`src/rtl/fsm_seq_rx.sv`:
```
// ============================================================================
// Module   : fsm_seq_rx
// Purpose  : Serial frame receiver. It hunts a 1-0-1 preamble, shifts in a
//            payload MSB first, checks the stop bit and reports good frames.
// Options  : FSM_SEQ_RX_PARITY_EN adds an even-parity bit after the payload.
// Revision : 1.0 - initial release
// ============================================================================
`default_nettype none

module fsm_seq_rx #(
    parameter int DATA_W = 8,
    parameter int CNT_W  = 4
) (
    input  logic              CLK,
    input  logic              R,
    input  logic              s_in,
    output logic [DATA_W-1:0] data_out,
    output logic              valid,
    output logic              frame_err,
    output logic [CNT_W-1:0]  frame_cnt,
    output logic              busy
);

    localparam int                    c_BCNT_W   = $clog2(DATA_W + 1);
    localparam logic [c_BCNT_W-1:0]   c_LAST_BIT = c_BCNT_W'(DATA_W - 1);

    typedef enum logic [2:0] {
        S_IDLE = 3'd0,
        S_PRE1 = 3'd1,
        S_PRE2 = 3'd2,
        S_DATA = 3'd3,
        S_PAR  = 3'd4,
        S_STOP = 3'd5
    } state_t;

    state_t              r_state;
    logic [c_BCNT_W-1:0] r_cnt;
    logic [DATA_W-1:0]   r_shift;
    logic [DATA_W-1:0]   r_data;
    logic                r_valid;
    logic                r_err;
    logic [CNT_W-1:0]    r_frame_cnt;
    logic [DATA_W-1:0]   w_shift_next;
    logic                w_good;

    // New bits enter at the LSB so the first payload bit ends up as the MSB.
    generate
        if (DATA_W == 1) begin : g_shift_one
            assign w_shift_next = s_in;
        end else begin : g_shift_wide
            assign w_shift_next = {r_shift[DATA_W-2:0], s_in};
        end
    endgenerate

`ifdef FSM_SEQ_RX_PARITY_EN
    logic r_par_err;
    // A parity mismatch rejects the frame regardless of the stop bit value.
    assign w_good = !s_in && !r_par_err;
`else
    assign w_good = !s_in;
`endif

    always_ff @(posedge CLK) begin
        if (R) begin
            r_state     <= S_IDLE;
            r_cnt       <= '0;
            r_shift     <= '0;
            r_data      <= '0;
            r_valid     <= 1'b0;
            r_err       <= 1'b0;
            r_frame_cnt <= '0;
`ifdef FSM_SEQ_RX_PARITY_EN
            r_par_err   <= 1'b0;
`endif
        end else begin
            r_valid <= 1'b0;
            r_err   <= 1'b0;
            case (r_state)
                S_IDLE: begin
                    if (s_in) r_state <= S_PRE1;
                end
                S_PRE1: begin
                    if (!s_in) r_state <= S_PRE2;
                end
                S_PRE2: begin
                    if (s_in) begin
                        r_state <= S_DATA;
                        r_cnt   <= '0;
                    end else begin
                        r_state <= S_IDLE;
                    end
                end
                S_DATA: begin
                    r_shift <= w_shift_next;
                    r_cnt   <= r_cnt + c_BCNT_W'(1);
                    if (r_cnt == c_LAST_BIT) begin
`ifdef FSM_SEQ_RX_PARITY_EN
                        r_state <= S_PAR;
`else
                        r_state <= S_STOP;
`endif
                    end
                end
                S_PAR: begin
`ifdef FSM_SEQ_RX_PARITY_EN
                    r_par_err <= ^{r_shift, s_in};
                    r_state   <= S_STOP;
`else
                    r_state   <= S_IDLE;
`endif
                end
                S_STOP: begin
                    if (w_good) begin
                        r_data      <= r_shift;
                        r_valid     <= 1'b1;
                        r_frame_cnt <= r_frame_cnt + CNT_W'(1);
                    end else begin
                        r_err       <= 1'b1;
                    end
                    r_state <= S_IDLE;
                end
                default: begin
                    r_state <= S_IDLE;
                end
            endcase
        end
    end

    assign data_out  = r_data;
    assign valid     = r_valid;
    assign frame_err = r_err;
    assign frame_cnt = r_frame_cnt;
    assign busy      = (r_state != S_IDLE);

endmodule

`default_nettype wire

```
`config.mk`:
```
export PLATFORM = asap7
export DESIGN_NAME = fsm_seq_rx
export DESIGN_NICKNAME = d
export VERILOG_FILES = /design/src/rtl/fsm_seq_rx.sv
export SDC_FILE = /design/constraint.sdc
export NUM_CORES = 1
export LEC_CHECK = 0
export BUFFER_PORTS_ARGS = -buffer_cell BUFx2_ASAP7_75t_R
export CAP_MARGIN = 30
export CORE_MARGIN = 2
export CORE_UTILIZATION = 57
export CORNER = WC
export CTS_CLUSTER_DIAMETER = 30
export DETAILED_ROUTE_END_ITERATION = 10
export GPL_TIMING_DRIVEN = 0
export MAX_ROUTING_LAYER = M5
export PLACE_DENSITY = 0.8
export SLEW_MARGIN = 20
export SYNTH_ARGS = -nofsm -noshare
export SYNTH_HDL_FRONTEND = slang
export SYNTH_SLANG_ARGS = --single-unit
```
`constraint.sdc`:
```
# times in ps, capacitances in fF
create_clock -name CLK -period 470 [get_ports CLK]
set_clock_uncertainty 15 [all_clocks]
set_input_delay 47 -clock CLK [delete_from_list [all_inputs] [get_ports CLK]]
set_output_delay 47 -clock CLK [all_outputs]
set_load 5 [all_outputs]
```
==> metrics.md, run 1 <==
| Metric | Value |
|---|---|
| Seq/Total Area, Yosys | `42.8%` |
| Syn Nets | `158` |
| M3 wire len | `150 um` |
| # rows | `21` |
| Post-synthesis instance total | `between 150 and 200` |
| IO Port Bufs | `17` |
| # H-tree levels | `2` |
| Cells on Worst Hold Path | `3` |
| Share of layout cells above drive strength 1 | `51.9%` |
| Io pins | `18` |
| Relative slew slack | `63.8%` |
| Synth top area share | `between 40% and 50%` |
| Slew @ Worst Pin | `between 100 and 150 ps` |
| Gpl congestion | `0.511` |
| Unrepaired setup endpoints after global routing | `false` |
| Syn Std Cell Area | `19.8 um2` |
| Crit share post-route | `roughly 82%` |
| DP Wirelength | `around 230 um` |
| Highest metal used | `M5` |
| Core area | `33.1 um2` |
| Layout area overhead | `15.8%` |
| Sequential cell area | `roughly 8.5 um2` |
| PwrDens | `4150 nW/um2` |
| Setup violations, final | `0` |
| # DRC | `0` |
| Top cell type by total area after synthesis | `DFFHQNx1` |
| DR vias/cell | `5.74` |
| DRT Pass-1 Iters | `4` |
| DRT iter0 DRCs | `43` |
| Setup crit start kind | `register` |
| Post-synthesis register bit count | `29` |
| Synth cell types | `27` |
| Worst-Skew Late Latency | `approximately 70 ps` |
| FFs w/ async S/R, synth | `0%` |
| Final #Nets | `183` |
| Critical Path RT | `507 ps` |
| Clk root buf | `BUFx2` |
| Syn. warnings | `1` |
| Synthesized area per cell | `approximately 0.13 um2` |
| Largest net degree at the start of global routing | `11` |
| Post-CTS Setup Repair Bufs | `0` |
| Worst hold path class | `input pin to register` |
| RR Startpoint | `r_state[2]` |
| Die Footprint | `97.8 um2` |
| CTS sink cnt | `29` |
| Largest cells by area after synthesis | `DFFHQNx1 (43%), OA211x2 (14%), NAND2x1 (8.4%)` |
| Routed WL | `between 300 and 400 um` |
| Reg clk slew, reported paths | `between 40 and 50 ps` |
| Top_reg_cell synth | `DFFHQNx1` |
| Worst VDD drop | `~2.6 mV` |
| Antenna Nets Post-Route | `0` |
| CTS tree | `done` |
| Via count | `1279` |
| Antenna Cells | `0` |
| Period minus WS final | `387 ps` |
| Critical path type | `register to register` |
| Multi-input gate area | `roughly 7.6 um2` |
| Initial Util | `59.7%` |
| Die Y | `9.89 um` |
| CTS Buf Count | `5` |
| FF-to-FF setup slack | `between 80 and 90 ps` |
| Die Wd | `9.89 um` |
| GRT Util Overall | `5.10%` |
| Crit path arrival time | `424 ps` |
| Final Util | `69.2%` |
| Post-DR wirelength/cell | `1.35 um` |
| Total Neg Setup Slack | `0 ps` |
| Reg2reg path depth | `6` |
| Synth cell count leaders | `DFFHQNx1 (29), INVx1 (25), OA211x2 (23), BUFx2 (21), NAND2x1 (19)` |
| Max-Cap Viols | `0` |
| CP Max Fanout | `10` |
| Maximum root-to-sink buffer count | `2` |
| Pleak | `351 nW` |
| Global-route wire length before repair | `502 um` |
| Worst Setup End Kind | `register` |
| WL M4 | `21 um` |
| Worst reg2reg endpoint | `frame_cnt[1]` |
| Status | `finished clean` |
| F_max | `~2.6 GHz` |
| Max Slew Vio Count | `0` |
| GRT overflow | `0` |
| Worst hold start | `s_in` |
| Number of global-route vias before repair | `1222` |
| Most common cell in the netlist | `DFFHQNx1` |
| Hold violation count in the final report | `0` |
| Hold endpoint | `frame_err` |
| Fill cell count | `187` |
| Wire length on M2 | `116 um` |
worst max path at each step:
| stage | start | end |
|---|---|---|
| global route | r_state[2] | frame_cnt[1] |
| finish | r_state[2] | frame_cnt[1] |
| detailed placement | r_state[1] | r_cnt[0] |
| floorplan | r_state[2] | frame_cnt[1] |
| global placement | r_state[2] | frame_cnt[1] |
| CTS | r_state[2] | frame_cnt[1] |
metal layers:
layer,GRT usage [%],vias up
M6,-,0
M5,2.00,0
M7,-,-
M3,7.80,54
M2,7.77,676
M4,1.56,14
M1,-,535
cells by family after synthesis:
| group | synth area share, % |
|---|---|
| buffers and inverters | 18.8 |
| AOI/OAI and AO/OA | 17.3 |
| DFF | 42.8 |
| and+or+nand+nor | 19.3 |
| xor gates and xnor gates | 1.70 |
worst max-delay path, cell delays in order, from the launching register on:
cell      delay, ps
DFFHQNx1        127
INVx2            29
AND4x2           63
BUFx12f          35
BUFx12f          28
AO21x1           27
AND3x2           40
through the flow:
stage	total power [mW]	hold WS [ps]	area (um2)	setup slack, ps	cells
final	0.0948	28.1	22.9	82.6	223
after global routing	0.0976	23.2	22.9	73.8	223
after CTS	0.0955	25.6	22.9	84.7	223
after detailed placement	0.0660	84.8	22.2	90.5	214
after global placement	0.0659	83.5	22.2	94.8	214
after floorplan	0.0649	43.1	19.8	108	155
area by class of cell:
type | count | area share (%)
Sequential cell | 29 | 37.0
Multi-Input combinational cell | 71 | 33.1
Buffer | 28 | 10.9
Timing Repair Buffer | 18 | 5.74
Inverter | 27 | 5.35
Tap cell | 42 | 5.35
Clock buffer | 8 | 2.55
state kept, by name, indices dropped and copies added (netlist names):
| register | flops |
|---|---|
| data_out | 8 |
| r_shift | 8 |
| frame_cnt | 4 |
| r_cnt | 4 |
| r_state | 3 |
| frame_err | 1 |
| valid | 1 |
repair_timing:
item / 4_1_cts / 5_1_grt
hold buffers: 1 / 0
hold endpoints to repair: 1 / 0
gates resized for setup: 0 / 0
cell usage in the layout (no fill, tap or decap):
cell	netlist	layout
BUFx2	21	47
DFFHQNx1	29	29
INVx1	25	25
OA211x2	23	23
NAND2x1	19	19
BUFx3	5	5
AND2x2	5	5
AND3x1	3	3
OR5x2	3	3
OAI21x1	3	3
BUFx12f	2	2
AO21x1	2	2
INVx2	1	1
INVx3	1	1
AND4x2	1	1
AND5x1	1	1
OR3x1	1	1
XNOR2x1	1	1
OR2x2	1	1
AND3x2	1	1
XNOR2x2	1	1
NOR3x1	1	1
OA21x2	1	1
NOR2x2	1	1
NAND2x2	1	1
AO32x1	1	1
AND4x1	1	1
where the power goes:
part / internal (mW) / switching, mW
Clock: 0.0132 / 0.0179
Combinational: 0.00223 / 0.00256
Sequential: 0.0578 / 0.000769
Power figures use the tool's default switching activity.
==> run 2, diff against run 1 <==
clock period = 390 ps   (was 470 ps; I/O delays follow)
==> run 2 against run 1 <==
- worst setup slack got worse by 71 ps
- wire length grew 0.33%
- sequential share of layout area shrank 0.18 points
- maximum frequency is 2.5% higher
- critical path depth stayed put
- via count increased by 0.23%
- critical path type unchanged
- non-clock buffer count up 2
- register-to-register slack lost 71 ps
- largest cell class unchanged
- die area did not move
- utilization grew 0.57 points
- first-iteration DRC count grew 19%
- global-route usage stayed put
==> metrics.md, run 2 (synthesis gave the netlist of run 1 again) <==
| Metric | Value |
|---|---|
| Gpl congestion | `0.511` |
| Global-route wire length before repair | `502 um` |
| Post-route cell area | `roughly 23 um2` |
| Layout area overhead | `16.8%` |
| # H-tree levels | `2` |
| Crit share post-route | `96.9%` |
| Commonest non-fill, non-tap cell in the layout | `BUFx2` |
| F_max | `between 2 and 3 GHz` |
| Critical Path RT | `428 ps` |
| Unrepaired setup endpoints after global routing | `false` |
| GRT Util Overall | `under 10%` |
| Reg clk slew, reported paths | `42 ps` |
| # DRC | `0` |
| Hold violation count in the final report | `0` |
| Commonest cells after routing, fill and taps aside | `BUFx2 (49), DFFHQNx1 (27), INVx1 (24), OA211x2 (23), NAND2x1 (19)` |
| Io pins | `18` |
| Period minus WS final | `378 ps` |
| Maximum root-to-sink buffer count | `2` |
| Worst-Skew Late Latency | `around 72 ps` |
| Via count | `1282` |
| Hold Slack | `19.8 ps` |
| CTS Buf Count | `5` |
| IO Port Bufs | `17` |
| DR vias/cell | `approximately 5.7` |
| Max-Cap Viols | `0` |
| Die Footprint | `between 90 and 100 um2` |
| Worst hold path class | `input pin to register` |
| Total Neg Setup Slack | `0 ps` |
| CTS tree | `done` |
| Setup crit start kind | `register` |
| CTS sink cnt | `29` |
| CP Max Fanout | `10` |
| Fill cell count | `184` |
| Initial Util | `59.7%` |
| Antenna Nets Post-Route | `0` |
| GRT overflow | `0` |
| FF-to-FF setup slack | `around 12 ps` |
| DP Cell Count | `214` |
| Clk root buf | `BUFx2` |
| Antenna Cells | `0` |
| Crit path arrival time | `416 ps` |
| DP Wirelength | `around 230 um` |
| Final #Nets | `185` |
| Core area | `33.1 um2` |
| Share of layout cells above drive strength 1 | `54.1%` |
| PwrDens | `around 5000 nW/um2` |
| Die Wd | `9.89 um` |
| # rows | `21` |
| Critical path type | `register to register` |
| Sequential cell area | `8.49 um2` |
| Relative slew slack | `68.1%` |
| Slew @ Worst Pin | `just over 100 ps` |
| Area after DPL | `22.2 um2` |
| Status | `finished clean` |
| Max Slew Vio Count | `0` |
| Number of global-route vias before repair | `1222` |
| DRT Pass-1 Iters | `4` |
| Largest net degree at the start of global routing | `11` |
| Pre-CTS WS | `10.5 ps` |
| Multi-input gate area | `7.58 um2` |
| Pleak | `356 nW` |
| Non-filler cells, final | `~230` |
| Worst VDD drop | `between 3 and 4 mV` |
| Setup violations, final | `0` |
| Worst Setup End Kind | `register` |
| DRT iter0 DRCs | `51` |
| Post-DR wirelength/cell | `1.34 um` |
| Die Y | `9.89 um` |
| Routed WL | `302 um` |
| PnR worst setup slack | `11.9 ps` |
[run 2: per-stage QoR]
step | util [%] | power [mW]
after floorplan | - | 0.0781
after global placement | 67.2 | 0.0794
after detailed placement | 67.2 | 0.0795
after CTS | 69.2 | 0.115
after global routing | 69.8 | 0.118
final | 69.8 | 0.114
[run 2: power by group]
part | switching, mW | leakage (nW) | total [mW] | internal, mW
combinational | 0.00308 | 274 | 0.00604 | 0.00269
sequential | 0.000945 | 74.3 | 0.0707 | 0.0697
clock | 0.0217 | 7.54 | 0.0376 | 0.0160
[run 2: repair_timing]
item / in CTS / in global routing
hold buffers: 1 / 0
setup endpoints to repair: 0 / 4
resized for setup: 0 / 3
setup buffers: 0 / 2
endpoints found under the hold margin: 1 / 0
[run 2: area by class of cell]
cell class / count / share of cell area (%)
well taps: 42 / 5.31
repair buffers: 20 / 6.32
flip-flops and latches: 29 / 36.8
plain buffers: 28 / 10.8
inverters: 27 / 5.37
clock buffers: 8 / 2.53
multi-input cells: 71 / 32.9
[run 2: worst paths after layout]
path,from,end,depth (start not counted)
worst min-delay path,s_in,frame_err,3
worst max-delay path,r_state[1],r_shift[3],6
worst min register to register,r_cnt[3],r_state[2],1
worst max register to register,r_state[1],r_shift[3],6
[run 2: routing by layer]
| layer | part of all wire, % | wire length, um | GRT usage [%] | up-vias |
|---|---|---|---|---|
| M2 | 37 | 113 | 7.77 | 662 |
| M6 | 0 | 0 | - | 0 |
| M1 | - | - | - | 539 |
| M5 | 4.3 | 13 | 2.00 | 0 |
| M3 | 50 | 150 | 7.80 | 67 |
| M4 | 7.9 | 24 | 1.56 | 14 |
| M7 | 0 | 0 | - | - |
[run 2: critical path, stage by stage (launching register included)]
cell and delay (ps):
DFFHQNx1 124, NOR2x2 44, AND2x2 45, BUFx3 42
NAND2x1 19, OA211x2 42, BUFx2 26
